<file path="src/rtl/pb_input_conditioner.sv">
// Pushbutton conditioner: 2-flop synchronizer, per-bit debounce FSM, optional
// sticky press latch cleared by processor reads, and a registered output.
module pb_input_conditioner #(
    parameter logic [15:0] DEBOUNCE_CYCLES = 16'd50000,
    parameter int          CNT_WIDTH       = 16
) (
    input  logic       clk,
    input  logic       reset,
    input  logic [3:0] btn_raw,
    input  logic       sticky_mode,
    input  logic       rd_strobe,
    output logic [3:0] pushbuttons,
    output logic [3:0] btn_level,
    output logic       press_pending,
    output logic [7:0] dbg_state
);

    typedef enum logic [1:0] {
        S_LOW  = 2'd0,
        S_RISE = 2'd1,
        S_HIGH = 2'd2,
        S_FALL = 2'd3
    } state_e;

    localparam logic [CNT_WIDTH-1:0] CNT_LAST = CNT_WIDTH'(DEBOUNCE_CYCLES - 16'd1);
    localparam logic [CNT_WIDTH-1:0] CNT_ONE  = CNT_WIDTH'(1);

    logic [3:0]           sync1_q, sync2_q;
    state_e               state_q [4];
    state_e               state_d [4];
    logic [CNT_WIDTH-1:0] cnt_q   [4];
    logic [CNT_WIDTH-1:0] cnt_d   [4];
    logic [3:0]           level;
    logic [3:0]           level_prev_q;
    logic [3:0]           rise;
    logic [3:0]           sticky_q, sticky_d;
    logic [3:0]           pb_q, pb_d;
    logic                 pending_q, pending_d;

    always_ff @(posedge clk or posedge reset) begin
        if (reset) begin
            sync1_q <= '0;
            sync2_q <= '0;
        end else begin
            sync1_q <= btn_raw;
            sync2_q <= sync1_q;
        end
    end

    // Counter restarts at 1 on the first opposite sample, so reaching
    // CNT_LAST means the new level was seen for DEBOUNCE_CYCLES samples.
    always_comb begin
        for (int i = 0; i < 4; i++) begin
            state_d[i] = state_q[i];
            cnt_d[i]   = cnt_q[i];
            case (state_q[i])
                S_LOW: begin
                    if (sync2_q[i]) begin
                        state_d[i] = S_RISE;
                        cnt_d[i]   = CNT_ONE;
                    end
                end
                S_RISE: begin
                    if (!sync2_q[i]) begin
                        state_d[i] = S_LOW;
                        cnt_d[i]   = '0;
                    end else if (cnt_q[i] == CNT_LAST) begin
                        state_d[i] = S_HIGH;
                        cnt_d[i]   = '0;
                    end else begin
                        cnt_d[i] = cnt_q[i] + CNT_ONE;
                    end
                end
                S_HIGH: begin
                    if (!sync2_q[i]) begin
                        state_d[i] = S_FALL;
                        cnt_d[i]   = CNT_ONE;
                    end
                end
                S_FALL: begin
                    if (sync2_q[i]) begin
                        state_d[i] = S_HIGH;
                        cnt_d[i]   = '0;
                    end else if (cnt_q[i] == CNT_LAST) begin
                        state_d[i] = S_LOW;
                        cnt_d[i]   = '0;
                    end else begin
                        cnt_d[i] = cnt_q[i] + CNT_ONE;
                    end
                end
                default: begin
                    state_d[i] = S_LOW;
                    cnt_d[i]   = '0;
                end
            endcase
        end
    end

    always_ff @(posedge clk or posedge reset) begin
        if (reset) begin
            for (int i = 0; i < 4; i++) begin
                state_q[i] <= S_LOW;
                cnt_q[i]   <= '0;
            end
        end else begin
            for (int i = 0; i < 4; i++) begin
                state_q[i] <= state_d[i];
                cnt_q[i]   <= cnt_d[i];
            end
        end
    end

    always_comb begin
        for (int i = 0; i < 4; i++) begin
            level[i] = (state_q[i] == S_HIGH) || (state_q[i] == S_FALL);
        end
    end

    // A rise coincident with rd_strobe wins, so no press is ever lost.
    assign rise      = level & ~level_prev_q;
    assign sticky_d  = (sticky_q & ~{4{rd_strobe}}) | rise;
    assign pb_d      = sticky_mode ? sticky_q : level;
    assign pending_d = |sticky_q;

    always_ff @(posedge clk or posedge reset) begin
        if (reset) begin
            level_prev_q <= '0;
            sticky_q     <= '0;
            pb_q         <= '0;
            pending_q    <= 1'b0;
        end else begin
            level_prev_q <= level;
            sticky_q     <= sticky_d;
            pb_q         <= pb_d;
            pending_q    <= pending_d;
        end
    end

    assign pushbuttons   = pb_q;
    assign btn_level     = level;
    assign press_pending = pending_q;
    assign dbg_state     = {state_q[3], state_q[2], state_q[1], state_q[0]};

endmodule

</file>
<file path="config.mk">
export PLATFORM = ihp-sg13g2
export DESIGN_NAME = pb_input_conditioner
export DESIGN_NICKNAME = d
export VERILOG_FILES = /design/src/rtl/pb_input_conditioner.sv
export SDC_FILE = /design/constraint.sdc
export NUM_CORES = 1
export LEC_CHECK = 0
export ABC_AREA = 1
export CAP_MARGIN = 20
export CORE_MARGIN = 20
export CORE_UTILIZATION = 55
export DETAILED_ROUTE_END_ITERATION = 16
export DONT_BUFFER_PORTS = 1
export PLACE_DENSITY = 0.79
export SYNTH_ARGS = -nofsm -noshare
export SYNTH_HDL_FRONTEND = slang
export SYNTH_SLANG_ARGS = --single-unit
</file>
<file path="constraint.sdc">
create_clock -name clk -period 5.78 [get_ports clk]
set_clock_uncertainty 0.15 [all_clocks]
set_input_delay 0 -clock clk [delete_from_list [all_inputs] [get_ports clk]]
set_output_delay 0 -clock clk [all_outputs]
set_load 0.05 [all_outputs]
</file>
<file path="ihp-sg13g2_excerpts/config.mk">
# Excerpt of ihp-sg13g2/config.mk
# The design's config.mk overrides what is set with ?=.
export DONT_USE_CELLS += \
sg13g2_lgcp_1 \
sg13g2_sighold \
sg13g2_slgcp_1 \
sg13g2_dfrbp_2
export IO_PLACER_V ?= Metal2
export IO_PLACER_H ?= Metal3
export MIN_ROUTING_LAYER    ?= Metal2
export MAX_ROUTING_LAYER    ?= Metal5
</file>
<file path="ihp-sg13g2_excerpts/tech.lef">
# Excerpt of ihp-sg13g2/lef/sg13g2_tech.lef
LAYER Metal1
  TYPE ROUTING ;
  DIRECTION HORIZONTAL ;
  PITCH 0.42 ;
  WIDTH 0.16 ;
END Metal1
LAYER Metal2
  TYPE ROUTING ;
  DIRECTION VERTICAL ;
  PITCH 0.48 ;
  WIDTH 0.20 ;
END Metal2
LAYER Metal3
  TYPE ROUTING ;
  DIRECTION HORIZONTAL ;
  PITCH 0.42 ;
  WIDTH 0.20 ;
END Metal3
LAYER Metal4
  TYPE ROUTING ;
  DIRECTION VERTICAL ;
  PITCH 0.48 ;
  WIDTH 0.20 ;
END Metal4
LAYER Metal5
  TYPE ROUTING ;
  DIRECTION HORIZONTAL ;
  PITCH 0.42 ;
  WIDTH 0.20 ;
END Metal5
# Excerpt of ihp-sg13g2/lef/sg13g2_stdcell.lef
SITE CoreSite
  CLASS CORE ;
  SIZE 0.48 BY 3.78 ;
END CoreSite
</file>
<file path="ihp-sg13g2_excerpts/setRC.tcl">
# Excerpt of ihp-sg13g2/setRC.tcl
# Resistance in kohm and capacitance in pF, per um of wire. Final timing uses extracted values instead.
set_layer_rc -layer Metal2 -resistance 2.53519E-03 -capacitance 1.69121E-04
set_layer_rc -layer Metal3 -resistance 1.54329E-03 -capacitance 1.82832E-04
set_layer_rc -layer Metal4 -resistance 6.31424E-04 -capacitance 1.66454E-04
set_layer_rc -layer Metal5 -resistance 6.84051E-04 -capacitance 8.57431E-05
set_wire_rc -signal -resistance 2.07259E-03 -capacitance 1.73072E-04
set_wire_rc -clock -resistance 2.48603E-03 -capacitance 1.44812E-04
</file>
<file path="ihp-sg13g2_excerpts/cells.lib">
/* Excerpt of the cell library that the flow read, with its values unchanged. It holds, for a
   selection of cell families, the type with the most instances after synthesis (run 1). Some cells
   of the worst setup path after synthesis (run 1) are included. Delay tables are given for some
   arcs of that path. Further tables are examples, with their first few index points only. Other
   cells, attributes and tables are omitted. */
/* ihp-sg13g2/lib/sg13g2_stdcell_typ_1p20V_25C.lib */
library (sg13g2_stdcell_typ_1p20V_25C) {
  delay_model : table_lookup;
  capacitive_load_unit (1,pf);
  leakage_power_unit : "1pW";
  time_unit : "1ns";
  voltage_unit : "1V";
  input_threshold_pct_fall : 50;
  input_threshold_pct_rise : 50;
  nom_temperature : 25;
  nom_voltage : 1.2;
  output_threshold_pct_fall : 50;
  output_threshold_pct_rise : 50;
  slew_lower_threshold_pct_fall : 20;
  slew_lower_threshold_pct_rise : 20;
  slew_upper_threshold_pct_fall : 80;
  slew_upper_threshold_pct_rise : 80;
  operating_conditions (sg13g2_stdcell_typ_1p20V_25C) {
    process : 1;
    temperature : 25;
    voltage : 1.2;
  }
  power_lut_template (POWER_7x7ds1) {
    variable_1 : input_transition_time;
    variable_2 : total_output_net_capacitance;
  }
  lu_table_template (TIMING_DELAY_7x7ds1) {
    variable_1 : input_net_transition;
    variable_2 : total_output_net_capacitance;
  }
  power_lut_template (passive_POWER_7x1ds1) {
    variable_1 : input_transition_time;
  }
  cell (sg13g2_dfrbpq_1) {
    area : 48.9888;
    cell_leakage_power : 510.516;
    pin (Q) {
      direction : "output";
      function : "IQ";
      max_capacitance : 0.3;
    }
    pin (CLK) {
      direction : "input";
      capacitance : 0.00276968;
      rise_capacitance : 0.00296935;
      fall_capacitance : 0.00253673;
      internal_power () {
        rise_power (passive_POWER_7x1ds1) {
          index_1 ("0.0186, 0.0966");
          values ( \
            "0.0110468, 0.0106605" \
          );
        }
      }
    }
    pin (D) {
      direction : "input";
      capacitance : 0.00141962;
      rise_capacitance : 0.00140953;
      fall_capacitance : 0.00142972;
    }
    pin (RESET_B) {
      direction : "input";
      capacitance : 0.00508666;
      rise_capacitance : 0.00509659;
      fall_capacitance : 0.00507838;
    }
    ff (IQ,IQN) {
      clear : "RESET_B'";
      clocked_on : "CLK";
      next_state : "D";
    }
  }
  cell (sg13g2_inv_1) {
    area : 5.4432;
    cell_leakage_power : 63.0032;
    pin (Y) {
      direction : "output";
      function : "!(A)";
      max_capacitance : 0.3;
      timing () {
        related_pin : "A";
        timing_sense : negative_unate;
        timing_type : combinational;
        cell_fall (TIMING_DELAY_7x7ds1) {
          index_1 ("0.0186, 0.0966, 0.174, 0.3294, 0.6408, 1.263, 2.5074");
          index_2 ("0.001, 0.0234, 0.039, 0.0648, 0.108, 0.18, 0.3");
          values ( \
            "0.0198838, 0.0721482, 0.106608, 0.163526, 0.258838, 0.417664, 0.68239", \
            "0.0396842, 0.11785, 0.155482, 0.21366, 0.309006, 0.467732, 0.732414", \
            "0.0504068, 0.151895, 0.196172, 0.259858, 0.357974, 0.517016, 0.781368", \
            "0.0639681, 0.20284, 0.259958, 0.33725, 0.447722, 0.613551, 0.87889", \
            "0.0825663, 0.278092, 0.355484, 0.457674, 0.59548, 0.788178, 1.07181", \
            "0.10692, 0.382434, 0.493138, 0.633677, 0.820791, 1.06594, 1.40599", \
            "0.138582, 0.518518, 0.678865, 0.883179, 1.1421, 1.4823, 1.92415" \
          );
        }
      }
    }
    pin (A) {
      direction : "input";
      capacitance : 0.00286745;
      rise_capacitance : 0.0029192;
      fall_capacitance : 0.00281571;
    }
  }
  cell (sg13g2_nand2_1) {
    area : 7.2576;
    cell_leakage_power : 81.2456;
    pin (Y) {
      direction : "output";
      function : "!(A*B)";
      max_capacitance : 0.3;
      internal_power () {
        related_pin : "B";
        rise_power (POWER_7x7ds1) {
          index_1 ("0.0186, 0.0966");
          index_2 ("0.001, 0.0234, 0.039");
          values ( \
            "0.00191815, 0.00206323, 0.00203896", \
            "0.00176814, 0.00192937, 0.00193448" \
          );
        }
      }
    }
    pin (A) {
      direction : "input";
      capacitance : 0.00288593;
      rise_capacitance : 0.00292764;
      fall_capacitance : 0.00284422;
    }
    pin (B) {
      direction : "input";
      capacitance : 0.00297812;
      rise_capacitance : 0.00309603;
      fall_capacitance : 0.0028602;
    }
  }
  cell (sg13g2_nand4_1) {
    area : 10.8864;
    pin (Y) {
      direction : "output";
      function : "!(A*B*C*D)";
      max_capacitance : 0.3;
      timing () {
        related_pin : "A";
        timing_sense : negative_unate;
        timing_type : combinational;
        cell_fall (TIMING_DELAY_7x7ds1) {
          index_1 ("0.0186, 0.0966, 0.174, 0.3294, 0.6408, 1.263, 2.5074");
          index_2 ("0.001, 0.0234, 0.039, 0.0648, 0.108, 0.18, 0.3");
          values ( \
            "0.0571422, 0.23621, 0.358715, 0.560983, 0.899797, 1.46363, 2.40448", \
            "0.0832838, 0.269501, 0.392465, 0.595222, 0.934148, 1.49842, 2.43911", \
            "0.101703, 0.302745, 0.426483, 0.629321, 0.968394, 1.53301, 2.47339", \
            "0.128065, 0.362824, 0.492718, 0.69756, 1.03638, 1.60097, 2.54196", \
            "0.166688, 0.458366, 0.607765, 0.829731, 1.17673, 1.74079, 2.68016", \
            "0.222943, 0.598115, 0.783269, 1.04512, 1.43144, 2.02012, 2.9652", \
            "0.306275, 0.798252, 1.03454, 1.36326, 1.83016, 2.50546, 3.51282" \
          );
        }
      }
    }
    pin (A) {
      direction : "input";
      capacitance : 0.00287103;
      rise_capacitance : 0.00290247;
      fall_capacitance : 0.00283958;
    }
    pin (B) {
      direction : "input";
      capacitance : 0.00301034;
      rise_capacitance : 0.00310698;
      fall_capacitance : 0.00291369;
    }
    pin (C) {
      direction : "input";
      capacitance : 0.00302907;
      rise_capacitance : 0.00313842;
      fall_capacitance : 0.00291972;
    }
    pin (D) {
      direction : "input";
      capacitance : 0.00299934;
      rise_capacitance : 0.00312127;
      fall_capacitance : 0.00287742;
    }
  }
  cell (sg13g2_nor3_2) {
    area : 16.3296;
    pin (Y) {
      direction : "output";
      function : "!(A+B+C)";
      max_capacitance : 0.6;
      timing () {
        related_pin : "C";
        timing_sense : negative_unate;
        timing_type : combinational;
        cell_rise (TIMING_DELAY_7x7ds1) {
          index_1 ("0.0186, 0.0966, 0.174, 0.3294, 0.6408, 1.263, 2.5074");
          index_2 ("0.001, 0.0468, 0.078, 0.1296, 0.216, 0.36, 0.6");
          values ( \
            "0.0462979, 0.253526, 0.390759, 0.617562, 0.997037, 1.62928, 2.68308", \
            "0.0695274, 0.282839, 0.420789, 0.648393, 1.02916, 1.66096, 2.71514", \
            "0.0837911, 0.313448, 0.451341, 0.678827, 1.05892, 1.69223, 2.74592", \
            "0.103388, 0.372808, 0.514885, 0.74282, 1.1224, 1.75539, 2.80949", \
            "0.131708, 0.469908, 0.631673, 0.872589, 1.25616, 1.88833, 2.94145", \
            "0.171893, 0.606864, 0.806901, 1.08925, 1.50625, 2.1514, 3.20189", \
            "0.229713, 0.794729, 1.05377, 1.40776, 1.91268, 2.63493, 3.73142" \
          );
        }
      }
    }
    pin (A) {
      direction : "input";
      capacitance : 0.00575969;
      rise_capacitance : 0.00569391;
      fall_capacitance : 0.00582547;
    }
    pin (B) {
      direction : "input";
      capacitance : 0.0057518;
      rise_capacitance : 0.00575015;
      fall_capacitance : 0.00575344;
    }
    pin (C) {
      direction : "input";
      capacitance : 0.00557185;
      rise_capacitance : 0.00574315;
      fall_capacitance : 0.00540054;
    }
  }
}
</file>
---- Cells and area after synthesis (run 1), for the excerpt's cell types ----
cells by type
  library cell                   count  area of all instances (um2)
  dfrbpq_1                       93     4556.0
  inv_1                          90     489.9
  nand2_1                        75     544.3
  nor3_2                         11     179.6
  nand4_1                        9      98.0
  types not in the excerpt (19)  234    2153.6
  total                          512    8021.3

---- Worst setup path after synthesis (run 1), arc by arc ----
Ideal clock, no wire load.
launch
  path type ............................... register -> register
  launch clock arrival .................... 0.0000 ns
arcs
  library cell  pins      transitions   slew at the input (ns)  output load (pF)  cell delay (ns)
  dfrbpq_1      CLK -> Q  rise -> rise  0.0000                  0.0145            0.1866
  nand2_2       A -> Y    rise -> fall  0.0690                  0.0134            0.0720
  nor3_2        C -> Y    fall -> rise  0.0594                  0.0150            0.1226
  nand4_1       A -> Y    rise -> fall  0.1330                  0.0140            0.2040
  nor3_2        C -> Y    fall -> rise  0.1963                  0.0088            0.1265
  nand3_1       A -> Y    rise -> fall  0.1156                  0.0134            0.1575
  nor3_2        C -> Y    fall -> rise  0.1426                  0.0115            0.1292
  inv_1         A -> Y    rise -> fall  0.1239                  0.0058            0.0618
  nand2_1       A -> Y    fall -> rise  0.0431                  0.0029            0.0354
  nand3_1       A -> Y    rise -> fall  0.0299                  0.0031            0.0607
  o21ai_1       B1 -> Y   fall -> rise  0.0526                  0.0014            0.0382
end of the path
  data arrival time ....................... 1.1945 ns
  data required time ...................... 5.4999 ns
  path slack .............................. 4.3053 ns

==> flow_metrics.env, run 1 <==
export IMPL_layout_min_cycle_time_ps=1920
export IMPL_status="finished, violations left"
export IMPL_ys_top_cells_by_area="dfrbpq_1, o21ai_1, nand2_1, inv_1, nand3_1"
export IMPL_hp_class="flop to flop"
export IMPL_cp_end_kind="flop"
export IMPL_fin_area_sq_um=8680
export IMPL_yosys_cell_types_count=24
export IMPL_clk_pin_slew_ps=40
export IMPL_diodes=0
export IMPL_clk_path_buf_depth=2
export IMPL_avgViaCountPerCell=6.29
export IMPL_synth_seq_cells=93
export IMPL_yosysTopAreaCell="dfrbpq_1"
export IMPL_wl_per_cell_um=21.6
export IMPL_regArea_sq_um=4560
export IMPL_postRouteAntennaNets=0
export IMPL_clk_insertion_delay_late_ps=340
export IMPL_timing_rr_start="dbg_state[3]"
export IMPL_dieArea_sq_um=25800
export IMPL_dpl_cell_area_sq_um=8090
export IMPL_io_pins=25
export IMPL_drc=0
export IMPL_crit_path_start="dbg_state[3]"
export IMPL_dp_hpwl_mm=9.02
export IMPL_cts_setup_buffers=0
export IMPL_avgSynthCellArea_sq_um=15.7
export IMPL_gp_congestion=0.486
export IMPL_cp_max_fo=8
export IMPL_violations="max-fanout violations"
export IMPL_setup_tns_final_ps=0
export IMPL_clock_fmax_ghz=0.520
export IMPL_grt_max_degree=17
export IMPL_yosysTopAreaCellShare=0.568
export IMPL_required_ps=5820
export IMPL_maxCapViolCount=0
export IMPL_yosysWarnings=1
export IMPL_ys_seq_area_frac=0.568
export IMPL_io_buffers=0
export IMPL_hold_viol_final=0
export IMPL_die_x_um=161
export IMPL_synth_fp_nets=520
export IMPL_vdd_drop_max_v=0.00214
export IMPL_fin_total_pwr_mw=1.77
export IMPL_htree_levels=4
export IMPL_drtIter0Drc=180
export IMPL_holdWs_ps=44.3
export IMPL_wl_metal2_mm=6.50
export IMPL_cts_sinks=93
export IMPL_taps=0
export IMPL_r2r_slack_ps=3860
export IMPL_fin_cells=553
export IMPL_area_delta_synth_final_pct=8.23
export IMPL_critPathLaunchType="flop"
export IMPL_die_y_um=161
export IMPL_track_usage=0.0659
export IMPL_rsz0062_at_grt="no"
export IMPL_min_path_cells=0
export IMPL_coreArea_sq_um=14100
export IMPL_dr_pass1_iters=4
export IMPL_nFillCells=702
export IMPL_vias=3481
export IMPL_crit_end="cnt_q[40]"
export IMPL_cellLeakagePower_nw=388
export IMPL_worst_pin_slew_ps=487
export IMPL_start_util=0.568
export IMPL_cts_buffers=17
export IMPL_wirelength_mm=12.0
export IMPL_critPathArrivalTime_ps=1970
export IMPL_syn_cell_area_sq_um=8020
export IMPL_multi_input_area_sq_um=2890
export IMPL_grt_pass1_vias=3470
export IMPL_r2r_end="cnt_q[40]"
export IMPL_dp_cells=522
export IMPL_nNetsFinal=560
export IMPL_drv_fanout=1
export IMPL_relSlewSlack=0.806
export IMPL_tritoncts="done"
export IMPL_root_buffer="buf_4"
export IMPL_hp_start="sync1_q[1]"
export IMPL_reg2regPathDepth=7
export IMPL_grt_ovfl_total=0
export IMPL_antenna_found_initial=0
export IMPL_grt_pass1_wl_mm=20.1
export IMPL_routed_wl_metal3_mm=5.17
export IMPL_period_share=0.333
export IMPL_cts_resized=0
export IMPL_fp_row_count=31
export IMPL_power_density_nw_per_um2=204
export IMPL_syn_instance_count=512
export IMPL_wl_metal4_um=290
export IMPL_drive_above_1_share=0.0615
export IMPL_finalSetupViolCount=0
export IMPL_crit_type="flop to flop"
export IMPL_final_max_slew_viol_count=0
==> synth_stat cells <==
cell type  number
a21o_1          2
nor2_1         31
nor2b_1         3
nand3b_1        5
or4_1           1
a22oi_1         3
dfrbpq_1       93
and3_1          1
nand3_1        43
inv_2           1
inv_1          90
nand2b_1        8
a21oi_1        22
and2_1          1
nand2_2         5
nor3_1         17
nand2_1        75
nor4_1          9
xnor2_1         5
o21ai_1        63
nor3_2         11
buf_1          11
nand4_1         9
xor2_1          3
==> per-stage QoR <==
step                worst slack, ps  utilization
floorplan                      3820            -
finish                         3860        0.615
CTS                            3880        0.615
global route                   3650        0.615
detailed placement             3880        0.573
global placement               3970        0.573
==> layer usage <==
| layer | global-route usage | vias to the layer above | part of all wire |
|---|---|---|---|
| Metal5 | 0 | - | 0 |
| Metal4 | 0 | 0 | 0.024 |
| Metal3 | 0.102 | 82 | 0.43 |
| Metal2 | 0.170 | 1564 | 0.54 |
| Metal1 | - | 1835 | - |
==> cell usage in the layout (no fill, tap or decap), drive strengths merged <==
| cell | Yosys | final |
|---|---|---|
| a21o | 2 | 2 |
| a21oi | 22 | 22 |
| a22oi | 3 | 3 |
| and2 | 1 | 1 |
| and3 | 1 | 1 |
| buf | 11 | 38 |
| dfrbpq | 93 | 93 |
| dlygate4sd3 | 0 | 11 |
| inv | 91 | 94 |
| nand2 | 80 | 80 |
| nand2b | 8 | 8 |
| nand3 | 43 | 43 |
| nand3b | 5 | 5 |
| nand4 | 9 | 9 |
| nor2 | 31 | 31 |
| nor2b | 3 | 3 |
| nor3 | 28 | 28 |
| nor4 | 9 | 9 |
| o21ai | 63 | 63 |
| or4 | 1 | 1 |
| xnor2 | 5 | 5 |
| xor2 | 3 | 3 |
==> layout make-up <==
type                    instances  share of cell area
clock buffers                  17              0.0451
clock inverters                 3             0.00188
inverters                      91              0.0573
multi-input cells             317               0.333
flip-flops and latches         93               0.525
repair buffers                 32              0.0382
==> worst min path at each step <==
stage	slack, ps	to
2_1_floorplan	-120	sync1_q[0]
3_5_place_dp	-120	sync1_q[2]
4_1_cts	40	sync2_q[2]
6_report	40	sync2_q[1]
3_3_place_gp	-120	sync1_q[1]
5_1_grt	50	sync2_q[0]
==> critical path, cell delays in order (launching register included) <==
cell,delay [ps]
dfrbpq_1,490
xnor2_1,220
inv_1,80
nor2_1,190
inv_1,200
buf_1,200
and3_1,140
nor3_1,110
==> state kept, by name, summed over array words and instances (netlist names) <==
| signal | count |
|---|---|
| sticky_q | 4 |
| sync1_q | 4 |
| sync2_q | 4 |
| pushbuttons | 4 |
| press_pending | 1 |
| level_prev_q | 4 |
| dbg_state | 8 |
| cnt_q | 64 |
==> kinds of logic (layout without fill, tap and decap cells) <==
| logic type | count (synthesis) | after routing | share of synthesized area |
|---|---|---|---|
| simple gates | 219 | 219 | 0.242 |
| buf+inv | 102 | 143 | 0.0719 |
| flops | 93 | 93 | 0.568 |
| compound gates | 90 | 90 | 0.103 |
| xor+xnor | 8 | 8 | 0.0145 |
==> what timing repair did <==
| item | 4_1_cts | 5_1_grt |
|---|---|---|
| hold endpoints to repair | 29 | 0 |
| hold buffers | 11 | 0 |
| endpoints found under the setup margin | 0 | 0 |
==> power by group <==
| part | total, mW | internal (mW) | switching (mW) |
|---|---|---|---|
| registers | 1.15 | 1.01 | 0.140 |
| clock network | 0.362 | 0.210 | 0.152 |
| logic | 0.258 | 0.0741 | 0.184 |
Power figures use the tool's default switching activity.
==> run 2, diff against run 1 <==
ABC_AREA = 0   (was 1)
PLACE_DENSITY = 0.81   (was 0.79)
clock period = 1.68 ns   (was 5.78 ns; I/O delays follow)
==> run 2 against run 1 <==
Effect of this change:
- cell count fell by 2.0%
- synthesized area is 8.0% higher
- count of clock-buffer cells in the layout did not move
- first-iteration DRC count up 61%
- synthesized cell count increased by 0.98%
- sequential power rose to 2.9 times the previous value
- the flow still finishes with violations (max-fanout violations)
- routed wire length increased by 11%
==> flow_metrics.env, run 2 <==
export IMPL_multi_input_area_sq_um=3620
export IMPL_clock_fmax_ghz=0.657
export IMPL_cts_sinks=93
export IMPL_nNetsFinal=549
export IMPL_grt_ovfl_total=0
export IMPL_required_ps=1730
export IMPL_busiest_layer="Metal2"
export IMPL_clk_path_buf_depth=2
export IMPL_fin_cells=542
export IMPL_htree_levels=4
export IMPL_track_usage=0.0695
export IMPL_cts_setup_buffers=0
export IMPL_worst_pin_slew_ps=512
export IMPL_diodes=0
export IMPL_postRouteAntennaNets=0
export IMPL_coreArea_sq_um=15200
export IMPL_dr_pass1_iters=4
export IMPL_drtIter0Drc=289
export IMPL_status="finished, violations left"
export IMPL_cts_resized=0
export IMPL_taps=0
export IMPL_drc=0
export IMPL_regArea_sq_um=4560
export IMPL_die_y_um=165
export IMPL_critPathLaunchType="flop"
export IMPL_ys_top_cells_by_area="dfrbpq_1, o21ai_1, nand2_1, xor2_1, a21o_1"
export IMPL_crit_path_start="cnt_q[32]"
export IMPL_dieArea_sq_um=27400
export IMPL_avgSynthCellArea_sq_um=16.8
export IMPL_critPathSlowestCell="nor4_1"
export IMPL_yosysTopAreaCell="dfrbpq_1"
export IMPL_clk_pin_slew_ps=30
export IMPL_hp_start="sync1_q[2]"
export IMPL_dp_hpwl_mm=9.81
export IMPL_hold_viol_final=0
export IMPL_hp_class="flop to flop"
export IMPL_layout_min_cycle_time_ps=1520
export IMPL_synth_most_common_cell="dfrbpq_1"
export IMPL_holdWs_ps=44.1
export IMPL_critPathArrivalTime_ps=1580
export IMPL_grt_pass1_vias=3697
export IMPL_avgViaCountPerCell=6.88
export IMPL_tritoncts="done"
export IMPL_maxCapViolCount=0
export IMPL_timing_rr_start="cnt_q[32]"
export IMPL_synthTopCellsByCount="dfrbpq_1, o21ai_1, nand2_1, nor2_1, buf_1"
export IMPL_cellLeakagePower_nw=426
export IMPL_syn_instance_count=517
export IMPL_cpPeakStageDelay_ps=320
export IMPL_area_delta_synth_final_pct=5.32
export IMPL_io_buffers=0
export IMPL_root_buffer="buf_4"
export IMPL_wirelength_mm=13.3
export IMPL_holdBufCountCts=11
export IMPL_largest_register="cnt_q"
export IMPL_largest_reg_flops=64
export IMPL_fin_total_pwr_mw=5.03
export IMPL_metal2_usage=0.184
export IMPL_ys_seq_area_frac=0.526
export IMPL_critPathTopFamily="simple AND/OR/NAND/NOR gates"
export IMPL_clk_insertion_delay_late_ps=340
export IMPL_finalSetupViolCount=0
export IMPL_yosys_cell_types_count=31
export IMPL_ys_flop_type="dfrbpq_1"
export IMPL_layout_common_cells="dfrbpq_1, o21ai_1, nand2_1, buf_1, nor2_1"
export IMPL_grtUsagemetal3=0.102
export IMPL_dp_cells=511
export IMPL_final_max_slew_viol_count=0
export IMPL_yosysTopAreaCellShare=0.526
export IMPL_syn_cell_area_sq_um=8660
export IMPL_setup_tns_final_ps=0
export IMPL_rsz0062_at_grt="no"
export IMPL_synth_fp_nets=525
export IMPL_grt_pass1_wl_mm=22.2
export IMPL_nFillCells=764
export IMPL_final_util=0.602
export IMPL_drive_above_1_share=0.0424
export IMPL_wl_per_cell_um=24.5
export IMPL_gr_usage_metal4=0.000839
export IMPL_vdd_drop_max_v=0.00673
export IMPL_antenna_found_initial=0
export IMPL_drv_fanout=1
export IMPL_gp_congestion=0.503
export IMPL_crit_type="flop to flop"
export IMPL_cp_cell_sequence="nand4_1 > buf_1 > nor4_1 > and4_1 > a21oi_1 > o21ai_1"
export IMPL_path_buf_inv=1
export IMPL_vias=3728
export IMPL_fp_row_count=32
export IMPL_power_density_nw_per_um2=551
export IMPL_relSlewSlack=0.796
export IMPL_cts_buffers=17
export IMPL_final_common_cell="dfrbpq_1"
export IMPL_synth_seq_cells=93
export IMPL_die_x_um=165
export IMPL_cp_end_kind="flop"
export IMPL_cp_max_fo=8
export IMPL_start_util=0.571
export IMPL_io_pins=25
export IMPL_yosysWarnings=1
export IMPL_grt_max_degree=17
export IMPL_period_share=0.907
export IMPL_violations="max-fanout violations"
run 2: changes by cell type after synthesis, moves of 13 or more:
cell and change:
inv_1 -71, buf_1 +15, nand3_1 -21, a21o_1 +17, xor2_1 +15, nand2_1 -13
run 2: power breakdown:
part | total (mW) | internal [mW] | switching (mW)
logic | 0.503 | 0.153 | 0.350
registers | 3.28 | 3.16 | 0.119
clock network | 1.25 | 0.724 | 0.524
total | 5.03 | 4.03 | 0.993
run 2: per-stage QoR:
stage,setup slack (ps),area (sq um)
after floorplan,222,8660
after global placement,241,8530
after detailed placement,199,8530
after CTS,194,9120
after global routing,26.0,9120
final,157,9120
run 2: layer usage:
| layer | wire (um) | vias up |
|---|---|---|
| Metal1 | - | 1903 |
| Metal2 | 7160 | 1692 |
| Metal4 | 543 | 2 |
| Metal5 | 22 | - |
| Metal3 | 5560 | 131 |
run 2: final timing paths:
path | to | slack (ps) | depth (start not counted)
worst max-delay path | cnt_q[47] | 160 | 6
worst min-delay path | sync2_q[2] | 40 | 0
worst max register to register | cnt_q[47] | 160 | 6
worst min register to register | sync2_q[2] | 40 | 0
max in group asynchronous | cnt_q[4] | 800 | 4
min in group asynchronous | cnt_q[31] | 200 | 3
run 2: logic make-up after synthesis:
group / Yosys count / share of synthesized area
AOI/OAI and AO/OA: 112 / 0.126
buffers and inverters: 60 / 0.0564
and+or+nand+nor: 216 / 0.226
muxes: 11 / 0.0230
DFF: 93 / 0.526
xor gates and xnor gates: 25 / 0.0419
run 2: layout make-up:
class | instances | share of cell area
sequential | 93 | 0.500
multi-input combinational | 364 | 0.396
timing repair buffer | 46 | 0.0477
clock buffer | 17 | 0.0430
inverter | 19 | 0.0115
clock inverter | 3 | 0.00179
run 2: worst register-to-register path: stages (launching register included):
cell	delay (ps)
dfrbpq_1	250
nand4_1	180
buf_1	170
nor4_1	320
and4_1	230
a21oi_1	40
o21ai_1	60
